[src/rtl/cpu_controller_pkg.sv]
// cpu_controller_pkg: word widths, opcode and phase constants, and the strobe bundle shared by the controller.
package cpu_controller_pkg;
  localparam int DATA_WIDTH = 8;
  localparam int ADDR_WIDTH = 5;
  localparam int OPCODE_WIDTH = DATA_WIDTH - ADDR_WIDTH;
  localparam logic [OPCODE_WIDTH-1:0] OP_HLT = 3'd0;
  localparam logic [OPCODE_WIDTH-1:0] OP_SKZ = 3'd1;
  localparam logic [OPCODE_WIDTH-1:0] OP_ADD = 3'd2;
  localparam logic [OPCODE_WIDTH-1:0] OP_AND = 3'd3;
  localparam logic [OPCODE_WIDTH-1:0] OP_XOR = 3'd4;
  localparam logic [OPCODE_WIDTH-1:0] OP_LDA = 3'd5;
  localparam logic [OPCODE_WIDTH-1:0] OP_STO = 3'd6;
  localparam logic [OPCODE_WIDTH-1:0] OP_JMP = 3'd7;
  typedef enum logic [2:0] {
    PH_INST_ADDR  = 3'd0,
    PH_INST_FETCH = 3'd1,
    PH_INST_LOAD  = 3'd2,
    PH_IDLE       = 3'd3,
    PH_OP_ADDR    = 3'd4,
    PH_OP_FETCH   = 3'd5,
    PH_ALU_OP     = 3'd6,
    PH_STORE      = 3'd7
  } phase_e;
  typedef struct packed {
    logic sel;
    logic rd;
    logic ld_ir;
    logic ld_ac;
    logic ld_pc;
    logic inc_pc;
    logic wr;
    logic data_e;
    logic halt;
  } strobes_t;
endpackage

[src/rtl/cpu_controller_ctrl_decode.sv]
// cpu_controller_ctrl_decode: pure table from (phase, opcode, zero) to the datapath strobes.
// Opcode terms are always ANDed with an execute-phase term, so fetch-phase garbage on opcode cannot leak.
module cpu_controller_ctrl_decode
  import cpu_controller_pkg::*;
(
  input  phase_e                  i_phase,
  input  logic [OPCODE_WIDTH-1:0] i_opcode,
  input  logic                    i_zero,
  output strobes_t                o_strobes
);
  logic w_exec, w_late, w_aluop, w_hlt, w_skz, w_sto, w_jmp;
  assign w_exec  = i_phase[2];
  assign w_late  = i_phase == PH_ALU_OP || i_phase == PH_STORE;
  assign w_aluop = w_exec && (i_opcode == OP_ADD || i_opcode == OP_AND ||
                              i_opcode == OP_XOR || i_opcode == OP_LDA);
  assign w_hlt   = w_exec && i_opcode == OP_HLT;
  assign w_skz   = w_exec && i_opcode == OP_SKZ;
  assign w_sto   = w_exec && i_opcode == OP_STO;
  assign w_jmp   = w_exec && i_opcode == OP_JMP;
  assign o_strobes.sel    = !w_exec;
  assign o_strobes.rd     = (i_phase inside {PH_INST_FETCH, PH_INST_LOAD, PH_IDLE}) ||
                            (i_phase != PH_OP_ADDR && w_aluop);
  assign o_strobes.ld_ir  = i_phase == PH_INST_LOAD || i_phase == PH_IDLE;
  assign o_strobes.ld_ac  = i_phase == PH_STORE && w_aluop;
  assign o_strobes.ld_pc  = w_late && w_jmp;
  assign o_strobes.inc_pc = (i_phase == PH_OP_ADDR && w_exec && !w_hlt) ||
                            (i_phase == PH_ALU_OP && w_skz && i_zero);
  assign o_strobes.wr     = i_phase == PH_STORE && w_sto;
  assign o_strobes.data_e = w_late && w_sto;
  assign o_strobes.halt   = i_phase == PH_OP_ADDR && w_hlt;
endmodule

[src/rtl/cpu_controller.sv]
// cpu_controller: eight-phase instruction sequencer with a sticky halt latch.
// Outputs are combinational decodes of phase/opcode/zero, forced to halt-only once halted.
module cpu_controller
  import cpu_controller_pkg::*;
(
  input  logic                    clk,
  input  logic                    rst,
  input  logic [OPCODE_WIDTH-1:0] i_opcode,
  input  logic                    i_zero,
  output logic                    o_sel,
  output logic                    o_rd,
  output logic                    o_ld_ir,
  output logic                    o_ld_ac,
  output logic                    o_ld_pc,
  output logic                    o_inc_pc,
  output logic                    o_wr,
  output logic                    o_data_e,
  output logic                    o_halt,
  output logic [2:0]              o_phase
);
  phase_e   r_phase;
  logic     r_halted;
  strobes_t w_dec, w_out;
  cpu_controller_ctrl_decode u_decode (
    .i_phase   (r_phase),
    .i_opcode  (i_opcode),
    .i_zero    (i_zero),
    .o_strobes (w_dec)
  );
  // The decoder's halt strobe doubles as the latch set and the counter freeze.
  always_ff @(posedge clk or posedge rst) begin
    if (rst) begin
      r_phase  <= PH_INST_ADDR;
      r_halted <= 1'b0;
    end else if (!r_halted) begin
      if (w_dec.halt) r_halted <= 1'b1;
      else r_phase <= phase_e'(r_phase + 3'd1);
    end
  end
  assign w_out    = r_halted ? '{halt: 1'b1, default: 1'b0} : w_dec;
  assign o_sel    = w_out.sel;
  assign o_rd     = w_out.rd;
  assign o_ld_ir  = w_out.ld_ir;
  assign o_ld_ac  = w_out.ld_ac;
  assign o_ld_pc  = w_out.ld_pc;
  assign o_inc_pc = w_out.inc_pc;
  assign o_wr     = w_out.wr;
  assign o_data_e = w_out.data_e;
  assign o_halt   = w_out.halt;
  assign o_phase  = r_phase;
endmodule

[config.mk]
export PLATFORM = ihp-sg13g2
export DESIGN_NAME = cpu_controller
export DESIGN_NICKNAME = d
export VERILOG_FILES = /design/src/rtl/cpu_controller_pkg.sv /design/src/rtl/cpu_controller_ctrl_decode.sv /design/src/rtl/cpu_controller.sv
export SDC_FILE = /design/constraint.sdc
export NUM_CORES = 1
export LEC_CHECK = 0
export ABC_AREA = 1
export BUFFER_PORTS_ARGS = -buffer_cell sg13g2_buf_2
export CAP_MARGIN = 25
export CORE_AREA = 20 20 83 86
export CTS_CLUSTER_SIZE = 6
export DETAILED_ROUTE_END_ITERATION = 8
export DIE_AREA = 0 0 103 106
export PLACE_DENSITY_LB_ADDON = 0.25
export SYNTH_ARGS = -nofsm -noshare
export SYNTH_HDL_FRONTEND = slang
export SYNTH_SLANG_ARGS = --single-unit
export TNS_END_PERCENT = 100
[constraint.sdc]
create_clock -name clk -period 1.65 [get_ports clk]
set_input_delay 0.165 -clock clk [delete_from_list [all_inputs] [get_ports clk]]
set_output_delay 0.165 -clock clk [all_outputs]
set_load 0.005 [all_outputs]
* Word-level counts from Yosys, hierarchy flattened *
Index checks and enable logic that the tools add are counted.
Widths: inputs -> output; s select.

word-level totals
  flip-flop bits (word level) = 4
  latch bits = 0
  bits in writable memories = 0
  memory bits (read-only) = 0
  bits of input ports = 6
  output and inout port bits = 12
  word-level logic and storage cells = 49
  memories kept = 0

operators by class
  add/sub/neg operators = 1
  multipliers = 0
  divide/modulo/power cells = 0
  magnitude comparators = 0
  eq/ne operators = 14
  shift operators = 0
  muxes and demuxes = 3
  bitwise logic cells = 2
  reduce and logical (&&, ||, !) cells = 27

operators by type and width
  operator             count
  $eq 3x3->1 const B   7
  $logic_and 1x1->1    15
  $eq 3x2->1 const B   4
  $mux 9               1
  $logic_or 1x1->1     7
  $eq 3x1->1 const B   2
  $add 3x1->3 const B  1
  $logic_not 3->1      1
  $ne 3x3->1 const B   1
  $reduce_bool 3->1    1
  $logic_not 1->1      2
  $mux 1               2
  $not 1->1            2
  $reduce_and 2->1     1

* Logic depth before layout (Yosys ltp) *
Gate-level depths: netlist (run 1).

  depth after elaboration = 8
  gate-level depth with buffers = 6
  mapped depth without buffers = 6

* Hierarchy *
A second synthesis (run 1) with hierarchy kept.

second synthesis, totals
  cell total of the unflattened synthesis = 54
  area, all modules = 613.3 sq um

by module, submodules not included
  module                      times used  cells each  area each (sq um)  seq. area each (sq um)
  cpu_controller              1           25          375.6              196.0
  cpu_controller_ctrl_decode  1           29          237.7              0.0

* Least setup slack after synthesis (run 1) *
Ideal clock, no wire load.

  path kind = register to register
  start = register r_phase[2], in the netlist o_phase[2]
  end = register r_phase[1], in the netlist o_phase[1]
  library setup time = 118 ps
  arrival = 583 ps
  data required time = 1,532 ps
  setup slack = 949 ps
  cell stages (with the launch flop) = 7
  buffers on the path = 0
  period minus slack after synthesis = 701 ps
  cells stage by stage = dfrbpq_1 inv_4 nor3_2 nand2_2 nand2_2 nand2_1 nand2_1

on the way
  cells in the longest elaborated chain, start to end = 4
  elaborated cells on any way between the ends = 5
  classes of those cells = eq/ne: 1; bitwise: 1; reduce/logical: 3

RTL lines
  element                                          line                                                                source
  start, declared                                  cpu_controller.sv:21                                                phase_e r_phase;
  start signal, assigned                           cpu_controller.sv:37                                                else r_phase <= phase_e'(r_phase + 3'd1);
  $eq 3x3->1 or $logic_and 1x1->1 (tied branches)  cpu_controller_ctrl_decode.sv:30, cpu_controller_ctrl_decode.sv:16
  $logic_and 1x1->1 (*)                            cpu_controller_ctrl_decode.sv:30                                    assign o_strobes.halt = i_phase == PH_OP_ADDR && w_hlt;
  $not 1->1 (no line) (*)                          n/a
  $reduce_and 2->1 (no line) (*)                   n/a

Mark *: on every way between the ends. The rest lies on a longest branch, timed or not.
A chain may end at the register's enable or synchronous reset.

* Worst setup path in the final report (run 1) *
  start = register r_phase[2], in the netlist o_phase[2]
  end = output o_inc_pc

on the way
  cells in the longest elaborated chain, start to end = 5
  elaborated cells on any way between the ends = 11
  classes of those cells = eq/ne: 2; mux: 1; reduce/logical: 8

RTL lines
  element                                          line                                                                source
  $eq 3x3->1, or another cell as far along         cpu_controller_ctrl_decode.sv:26                                    assign o_strobes.inc_pc = (i_phase == PH_OP_ADDR && w_exec && !w_hlt) ||
  $logic_and 1x1->1, or another cell as far along  cpu_controller_ctrl_decode.sv:26
  $logic_and 1x1->1, on equally long branches      cpu_controller_ctrl_decode.sv:26, cpu_controller_ctrl_decode.sv:27
  $logic_or 1x1->1 (*)                             cpu_controller_ctrl_decode.sv:26
  $mux 9 (*)                                       cpu_controller.sv:40                                                assign w_out = r_halted ? '{halt: 1'b1, default: 1'b0} : w_dec;
  end, declared                                    cpu_controller.sv:15                                                output logic o_inc_pc,

Marked as above.

==> results of run 1 <==
-- Yosys cell counts, drive strengths merged --
cell	count
nor2	4
nand2	13
nand2b	2
nor4	2
dfrbpq	4
nor2b	1
or2	1
a21oi	3
nand3	6
nor3	4
inv	6
-- worst paths after layout --
check,from,end,slack [ns],depth (start not counted)
worst max-delay path,o_phase[2],o_inc_pc,0.66,5
max in group asynchronous,rst,r_halted,1.33,2
worst min register to register,o_phase[0],o_phase[0],0.37,2
min in group clk,i_opcode[0],r_halted,0.33,4
worst max register to register,o_phase[2],o_phase[1],0.86,6
worst min-delay path,rst,o_phase[2],0.30,2
-- state kept, by name, summed over array words and instances (netlist names) --
register / flops
r_halted: 1
o_phase: 3
-- cell families (layout without fill, tap and decap cells) --
| family | Yosys count | after routing | synth area share, % |
|---|---|---|---|
| AO/OA/AOI/OAI | 3 | 3 | 4.89 |
| buffers and inverters | 6 | 26 | 7.17 |
| AND/OR/NAND/NOR | 33 | 33 | 52.8 |
| flip-flops | 4 | 4 | 35.2 |
-- where the power goes --
group	internal (mW)	switching (mW)	total, mW
clock network	0.0354	0.0246	0.0602
registers	0.128	0	0.128
logic	0.00412	0.00459	0.00872
-- worst max-delay path: stages, from the launching register on --
cell and delay (ns):
dfrbpq_1 0.26, nand2_1 0.10, nor2_1 0.09, nand2b_1 0.06, a21oi_1 0.08, buf_2 0.09
-- routing by layer --
layer | GRT usage (%) | wire length, um | vias up
Metal4 | 0 | 0 | 0
Metal5 | 0 | 0 | -
Metal1 | - | - | 194
Metal2 | 3.77 | 644 | 147
Metal3 | 4.44 | 882 | 0
-- final cells by class --
| type | instances | area (um2) | share of cell area (%) |
|---|---|---|---|
| Clock buffer | 3 | 27.2 | 3.69 |
| Inverter | 6 | 39.9 | 5.41 |
| Multi-Input combinational cell | 36 | 321 | 43.5 |
| Sequential cell | 4 | 196 | 26.5 |
| Timing Repair Buffer | 17 | 154 | 20.9 |
-- per-stage QoR --
| stage | power, mW | cell area [um2] | instances |
|---|---|---|---|
| after floorplan | 0.131 | 557 | 46 |
| after global placement | 0.137 | 711 | 63 |
| after detailed placement | 0.137 | 711 | 63 |
| after CTS | 0.198 | 738 | 66 |
| after global routing | 0.206 | 738 | 66 |
| final | 0.197 | 738 | 66 |
==> reports/metrics.cfg, run 1 <==
[synthesis]
syn_avg_cell_area_um2 = 12.1
synth_nets = 52
synth_top_area_share_pct = 35.2
syn_area_um2 = 557
ys_seq_elements = 4
yosys.area.top_type = dfrbpq_1
seq_area_frac_synth_pct = 35.2
syn_inst = 46
synth_cell_types = 15
synthTopCellsByArea = dfrbpq_1 35%, nand2_1 14%, nand3_1 9.8%
synth_warnings = 1

[routing]
vias = 341
wl_per_cell_um = 23.1
drtPass1Iterations = 2
via_per_inst = 5.17
drcViolationCount = 0
drtIter0Drc = 20
drt-total-wl_mm = 1.53
final_antenna_net_count = 0

[clock_tree]
cts_resized = 0
cts.sinks = 4
hold_buffers = 0
cts_made_buffers = 3
clk_path_buf_depth = 2
htree_levels = 1
clkLatencyLatePin_ns = 0.14
cts_tree = built
cts-root-buf = buf_2
postCtsSetupRepairBufs = 0
path_clk_slew_ns = 0.03

[die]
coreArea_mm2 = 0.00377
nWellTaps = 0
num_rows = 16
initial_core_util_pct = 14.8
die_w_um = 103
die_y_um = 106
die_area_mm2 = 0.0109
ioPinCount = 18

[sta]
hold_violations = 0
worst_clock_skew_ns = 0.00302
fin_crit_sh_pct = 60.1
tightestPinTransition_ns = 0.152
slew_violations = 0
setup_slack_ns = 0.658
min_period_ns = 0.992
whs_ns = 0.299
rsz0062_at_grt = no
fmax_mhz = 1010
setup_tns_ns = 0
drv_fanout = 0
slew_headroom_pct = 93.9
finalSetupViolCount = 0

[finish]
area_growth_pct = 32.6
diodes = 0
utilization_pct = 19.6
layout_common_cells = 20 x buf_2, 11 x nand2_1, 6 x nand3_1
layout.cells.most_common = buf_2
drive_gt1_share_pct = 39.4
finalNetCount = 74
fillers = 291

[job]
max_cap_viol_count = 0

[power_and_ir_drop]
irDropWorstVdd_mv = 1.67
power.leakage_nw = 189
powerDensity_mw_per_mm2 = 266

[hold_path]
hold_class = in -> async

[place]
hpwl_mm = 1.29
port_buffers = 17
gp_congestion = 0.538
place_worst_setup_slack_ns = 0.790

[critical_path]
path_class = reg -> out
crit_required_ns = 1.48
critPathArrivalTime_ns = 0.83
cp-start-kind = register
endpoint_kind = primary output
cp_max_fo = 6

[global_routing]
grt_antenna_before_repair = 0
grt_max_degree = 9
grt_overflow = 0
grt_pass1_wl_mm = 2.33
grt.total_usage_pct = 2.09
grt_pass1_vias = 398

[outcome]
outcome = complete, no violations

Power figures use the tool's default switching activity.
==> run 2, diff against run 1 <==
clock period = 0.8 ns   (was 1.65 ns; I/O delays follow)
==> run 2 against run 1 <==
The flow now finishes with violations (negative setup slack). Largest cell class unchanged. Critical path type unchanged. Highest routed layer unchanged. Critical endpoint is now o_ld_pc. First-iteration DRC count grew 20%. Largest power group unchanged. Clock skew barely moved. Sequential power rose by 110%.
==> reports/metrics.cfg, run 2 (same netlist as run 1, synthesis figures left out) <==
[outcome]
outcome = finished with violations
violations = negative setup slack

[routing]
drcViolationCount = 0  ; unchanged
wl_per_cell_um = 21.6  ; -6.6%
vias = 383  ; +12%
via_per_inst = 4.85  ; -6.2%
drtPass1Iterations = 2  ; unchanged
metal3WireLength_um = 876  ; -0.68%
final_antenna_net_count = 0  ; unchanged
wl_metal4_um = 0  ; unchanged
drtIter0Drc = 24  ; +20%
routedLengthmetal2_um = 831  ; +29%
drt-total-wl_mm = 1.71  ; +12%

[finish]
finalNetCount = 87  ; +18%
stdcell_area_um2 = 885  ; +20%
drive_gt1_share_pct = 49.4  ; +10 points
layout_common_cells = 21 x buf_2, 12 x buf_1, 7 x nand2_2, 6 x nand3_1, 6 x nand2_1
fillers = 283  ; -2.7%
diodes = 0  ; unchanged
final_cells = 79  ; +20%
layout.cells.most_common = buf_2
largest_register_ffs = 3  ; unchanged
area_growth_pct = 59.0

[global_routing]
grt_antenna_before_repair = 0  ; unchanged
grt_pass1_wl_mm = 2.49  ; +7.1%
grt_use_metal4_pct = 0  ; unchanged
grt_pass1_vias = 429  ; +7.8%
top_usage_layer = Metal2
metal2_usage_pct = 4.78  ; +1.0 points
grt_max_degree = 8  ; -1
use_metal3_pct = 4.08  ; -0.36 points
grt_overflow = 0  ; unchanged
grt.total_usage_pct = 2.20  ; +0.11 points

[sta]
hold_violations = 0  ; unchanged
drv_fanout = 0  ; unchanged
rsz0062_at_grt = yes
worst_clock_skew_ns = 0.00271  ; -0.000304 ns
min_period_ns = 0.836
slew_headroom_pct = 94.4  ; +0.45 points
slew_violations = 0  ; unchanged
finalSetupViolCount = 4  ; +4
tightestPinTransition_ns = 0.141  ; -0.0112 ns
fin_crit_sh_pct = 105
setup_tns_ns = -0.0814  ; -0.0814 ns
setup_slack_ns = -0.0360  ; -0.694 ns
fmax_mhz = 1200

[clock_tree]
hold_buffers = 0  ; unchanged
clkLatencyLatePin_ns = 0.14  ; about the same
cts_tree = built
htree_levels = 1  ; unchanged
cts-root-buf = buf_2
path_clk_slew_ns = 0.03  ; about the same
cts_made_buffers = 3  ; unchanged
clk_path_buf_depth = 2  ; unchanged
cts.sinks = 4  ; unchanged

[place]
placed_area_um2 = 733  ; +3.1%
hpwl_mm = 1.33  ; +3.2%
gp_congestion = 0.539  ; +0.11%
place_inst = 66  ; +4.8%
port_buffers = 17  ; unchanged
place_worst_setup_slack_ns = 0.0530  ; -0.737 ns

[power_and_ir_drop]
clkPwrFrac_pct = 30.1  ; -0.5 points
swShare_pct = 14.4  ; -0.39 points
total_power_mw = 0.405  ; +110%
power.leakage_nw = 181  ; -4.0%
p_sw_mw = 0.0585  ; +100%
irDropWorstVdd_mv = 4.07  ; +140%
powerDensity_mw_per_mm2 = 457  ; +72%
sequentialPowerShare_pct = 65.4  ; +0.5 points
comb_power_share_pct = 4.6  ; +0.2 points
power.internal_mw = 0.346  ; +110%

[critical_path]
endpoint_kind = primary output
max_stage_delay_ns = 0.19  ; -0.07 ns
path_cells = inv_2 > nand3_1 > buf_1 > nor3_2 > buf_2
crit_required_ns = 0.72  ; -0.76 ns
cp-start-kind = register
path_class = reg -> out
cp_max_fo = 4  ; -2
critPathArrivalTime_ns = 0.76  ; -0.07 ns
slowest_stage = dfrbpq_2

[die]
ioPinCount = 18  ; unchanged
die_area_mm2 = 0.0109  ; unchanged
die_w_um = 103  ; unchanged
num_rows = 16  ; unchanged
coreArea_mm2 = 0.00377  ; unchanged
nWellTaps = 0  ; unchanged
initial_core_util_pct = 14.8  ; unchanged
die_y_um = 106  ; unchanged

[hold_path]
hold_class = in -> async

[job]
max_cap_viol_count = 0  ; unchanged

==> run 2: changes by cell type in the layout (fill, tap and decap cells not counted) <==
cell,previous run,this run
dfrbpq_1,4,0
dfrbpq_2,0,4
nor3_1,2,0
nor4_1,2,1
nand2_2,2,7
buf_2,20,21
buf_1,0,12
nor4_2,0,1
nor3_2,2,4
nand2_1,11,6
==> run 2: what timing repair did <==
item,4_1_cts,5_1_grt
setup endpoints to repair,5,10
pin swaps,1,1
setup buffers,7,4
resized for setup,7,6
==> run 2: worst paths after layout <==
check                       startpoint          to  slack, ns  depth (start not counted)
max                           r_halted     o_ld_pc      -0.04                          5
min                                rst  o_phase[0]       0.21                          2
max reg2reg                 o_phase[2]  o_phase[2]       0.04                          7
min reg2reg                 o_phase[0]  o_phase[0]       0.40                          3
max in group asynchronous          rst    r_halted       0.57                          2
min in group clk           i_opcode[1]  o_phase[1]       0.29                          6
==> run 2: worst max-delay path: cells and delay by family (launching register included) <==
kind	cells	cell delay, ns
buffers and inverters	3	0.23
flip-flops	1	0.19
AND/OR/NAND/NOR	2	0.19
==> run 2: power by group through the flow <==
stage                     Sequential (mW)  Clock [mW]  Combinational [mW]
final                               0.264       0.122              0.0186
after global routing                0.264       0.133              0.0209
after global placement              0.266           0              0.0178
after floorplan                     0.266           0             0.00529
after CTS                           0.264       0.123              0.0183
after detailed placement            0.266           0              0.0180
==> run 2: through the flow <==
stage          hold slack [ns]  utilization [%]
2_1_floorplan            0.190                -
3_3_place_gp             0.350             19.4
3_5_place_dp             0.357             19.4
4_1_cts                  0.215             22.1
5_1_grt                  0.232             23.5
6_report                 0.211             23.5
==> run 2: metal layers <==
metal / vias to the layer above / share of wire (%)
Metal4: 0 / 0
Metal3: 0 / 51
Metal5: - / 0
Metal2: 162 / 49
Metal1: 221 / -
==> run 2: cell type report <==
cell class | count | area [um2] | share of cell area, %
clock buffer | 3 | 27.2 | 3.07
multi-input combinational | 36 | 365 | 41.2
inverter | 6 | 39.9 | 4.51
sequential | 4 | 203 | 23.0
timing repair buffer | 30 | 250 | 28.3
==> run 3, diff against run 2 <==
ABC_AREA = not set   (was 1)
==> run 3 against run 2 <==
The run still ends with negative setup slack unresolved. Wire length down 18%. Total power grew to 2.9 times the previous value. Clock power about the same. First-iteration DRC count fell by 13%. Critical path depth fell by 1. Clock skew decreased by 0.0014 ns. Maximum frequency down 0.22%. Combinational power increased to 30 times the previous value. Area after synthesis is 15% lower. Global-route usage shrank 0.37 points. Hold slack better by 0.013 ns. Register-to-register slack improved by 0.05 ns. Critical path type unchanged. Critical endpoint unchanged. Largest cell class unchanged. Largest power group is now combinational logic. Highest routed layer unchanged.
==> reports/metrics.cfg, run 3 <==
[outcome]
outcome = finished with violations
violations = negative setup slack

[finish]
stdcell_area_um2 = 758  ; -14%
fillers = 282  ; -0.35%
finalNetCount = 69  ; -21%
utilization_pct = 20.1  ; -3.4 points
layout.cells.most_common = buf_2
largest_register_ffs = 3  ; unchanged
multiInputGateArea_um2 = 281  ; -23%
layout_common_cells = 22 x buf_2, 7 x buf_1, 4 x nor3_2
diodes = 0  ; unchanged
final_cells = 61  ; -23%
area_growth_pct = 60.2
regArea_um2 = 201  ; -0.89%
drive_gt1_share_pct = 54.1  ; +4.7 points

[synthesis]
synth_nets = 38  ; -27%
synth_ff_type = dfrbpq_1
seq_area_frac_synth_pct = 41.4  ; +6.2 points
yosys.area.top_type = dfrbpq_1
synth_top_area_share_pct = 41.4  ; +6.2 points
syn_avg_cell_area_um2 = 14.8  ; +22%
ys_seq_elements = 4  ; unchanged
synth_cell_types = 15  ; unchanged
synth_warnings = 1  ; unchanged
synth_commonest_cells = 4 x dfrbpq_1, 4 x inv_1
syn_area_um2 = 474  ; -15%
synthTopCellsByArea = dfrbpq_1 41%, xnor2_1 9.2%, nor3_2 6.9%
syn_inst = 32  ; -30%

[clock_tree]
hold_buffers = 0  ; unchanged
clkLatencyLatePin_ns = 0.14  ; about the same
cts_tree = built
cts.sinks = 4  ; unchanged
cts-root-buf = buf_2
path_clk_slew_ns = 0.03  ; about the same
cts_made_buffers = 3  ; unchanged
clk_path_buf_depth = 2  ; unchanged
htree_levels = 1  ; unchanged

[critical_path]
rr_endpoint = o_phase[2]
path_cells = nand3b_1 > buf_2 > nor3_2 > buf_2
endpoint_kind = primary output
crit_top_cell = buf_2
crit_required_ns = 0.72  ; about the same
critical-path-top-delay-family = simple AND/OR/NAND/NOR gates
critPathArrivalTime_ns = 0.76  ; about the same
reg2reg_slack_ns = 0.09  ; +0.05 ns
worst-path-buf-inv = 2  ; -1
path_class = reg -> out
slowest_stage = dfrbpq_2
r2r_cells = 5  ; -2
cp_max_fo = 3  ; -1
cp-start-kind = register
max_stage_delay_ns = 0.19  ; about the same
r2r_start = r_halted

[die]
coreArea_mm2 = 0.00377  ; unchanged
initial_core_util_pct = 12.5  ; -2.2 points
die_y_um = 106  ; unchanged
die_area_mm2 = 0.0109  ; unchanged
ioPinCount = 18  ; unchanged
num_rows = 16  ; unchanged
nWellTaps = 0  ; unchanged
die_w_um = 103  ; unchanged

[routing]
final_antenna_net_count = 0  ; unchanged
routedLengthmetal2_um = 871  ; +4.8%
metal3WireLength_um = 522  ; -40%
vias = 298  ; -22%
wl_per_cell_um = 22.9  ; +5.8%
via_per_inst = 4.89  ; +0.77%
drtIter0Drc = 21  ; -13%
drcViolationCount = 0  ; unchanged
wl_metal4_um = 0  ; unchanged
drt-total-wl_mm = 1.39  ; -18%
drtPass1Iterations = 2  ; unchanged

[sta]
drv_fanout = 0  ; unchanged
rsz0062_at_grt = yes
finalSetupViolCount = 4  ; unchanged
min_period_ns = 0.838  ; +0.00181 ns
slew_violations = 0  ; unchanged
setup_tns_ns = -0.114  ; -0.0324 ns
hold_violations = 0  ; unchanged
fin_crit_sh_pct = 105  ; +0.23 points
worst_clock_skew_ns = 0.00130  ; -0.00141 ns
fmax_mhz = 1190  ; -0.22%
setup_slack_ns = -0.0378  ; -0.00181 ns
tightestPinTransition_ns = 0.123  ; -0.0180 ns
slew_headroom_pct = 95.1  ; +0.72 points

[global_routing]
grt.total_usage_pct = 1.83  ; -0.37 points
grt_max_degree = 6  ; -2
grt_pass1_wl_mm = 2.09  ; -16%
grt_antenna_before_repair = 0  ; unchanged
grt_overflow = 0  ; unchanged
grt_pass1_vias = 324  ; -24%

[place]
port_buffers = 17  ; unchanged
gp_congestion = 0.468  ; -13%
placed_area_um2 = 664  ; -9.4%
hpwl_mm = 1.20  ; -10%
place_inst = 54  ; -18%

[power_and_ir_drop]
comb_power_share_pct = 48.3  ; +44 points
powerDensity_mw_per_mm2 = 1540  ; +240%
total_power_mw = 1.16  ; +190%
p_sw_mw = 0.368  ; +530%
power.internal_mw = 0.796  ; +130%
sequentialPowerShare_pct = 41.2  ; -24 points
power.leakage_nw = 190  ; +4.8%
clkPwrFrac_pct = 10.6  ; -20 points
swShare_pct = 31.6  ; +17 points
irDropWorstVdd_mv = 4.80  ; +18%

[hold_path]
hold_class = in -> async

[job]
max_cap_viol_count = 0  ; unchanged

-- run 3: layout make-up --
| type | instances | area share, % |
|---|---|---|
| Multi-Input combinational cell | 24 | 37.1 |
| Clock buffer | 3 | 3.59 |
| Sequential cell | 4 | 26.6 |
| Timing Repair Buffer | 26 | 29.4 |
| Inverter | 4 | 3.35 |
-- run 3: per-layer routing --
layer | share of wire, % | track usage [%] | vias to the layer above
Metal5 | 0 | 0 | -
Metal1 | - | - | 169
Metal2 | 62 | 4.60 | 129
Metal3 | 37 | 2.96 | 0
Metal4 | 0 | 0 | 0
-- run 3: timing repair --
action                                  in CTS  in global routing
endpoints found under the setup margin       7                  8
setup buffers                                5                  1
pin swaps                                    3                  4
resized for setup                            8                  2
-- run 3: worst reg2reg max path: cells and delay by family (launching register included) --
family,cells,stage delay [ns]
XOR/XNOR,1,0.09
AND/OR/NAND/NOR,2,0.14
buffers and inverters,2,0.17
flip-flops,1,0.19
-- run 3: kinds of logic (layout without fill, tap and decap cells) --
family | Yosys count | count (layout) | share of synthesized area (%)
simple gates | 19 | 19 | 39.8
compound gates | 2 | 2 | 4.98
flops | 4 | 4 | 41.4
xor+xnor | 3 | 3 | 9.20
buf+inv | 4 | 33 | 4.60
-- run 3: how the worst max path moves through the flow --
stage | from | end | cells past startpoint
detailed placement | o_phase[2] | o_ld_pc | 4
global placement | o_phase[2] | o_ld_pc | 4
floorplan | o_phase[2] | o_wr | 3
CTS | r_halted | o_ld_pc | 4
global route | r_halted | o_ld_pc | 4
finish | r_halted | o_ld_pc | 4
-- run 3: power by group through the flow --
stage	Clock, mW	Combinational (mW)	Sequential, mW
floorplan	0	0.212	0.492
global placement	0	0.517	0.473
detailed placement	0	0.505	0.473
CTS	0.127	0.555	0.484
global route	0.139	0.624	0.491
finish	0.123	0.562	0.479
-- run 3: per-stage QoR --
stage | setup WS, ns | hold WS (ns)
finish | -0.0378 | 0.225
global route | -0.0827 | 0.225
CTS | -0.0559 | 0.222
detailed placement | 0.0659 | 0.351
global placement | 0.0653 | 0.349
floorplan | 0.0963 | 0.186
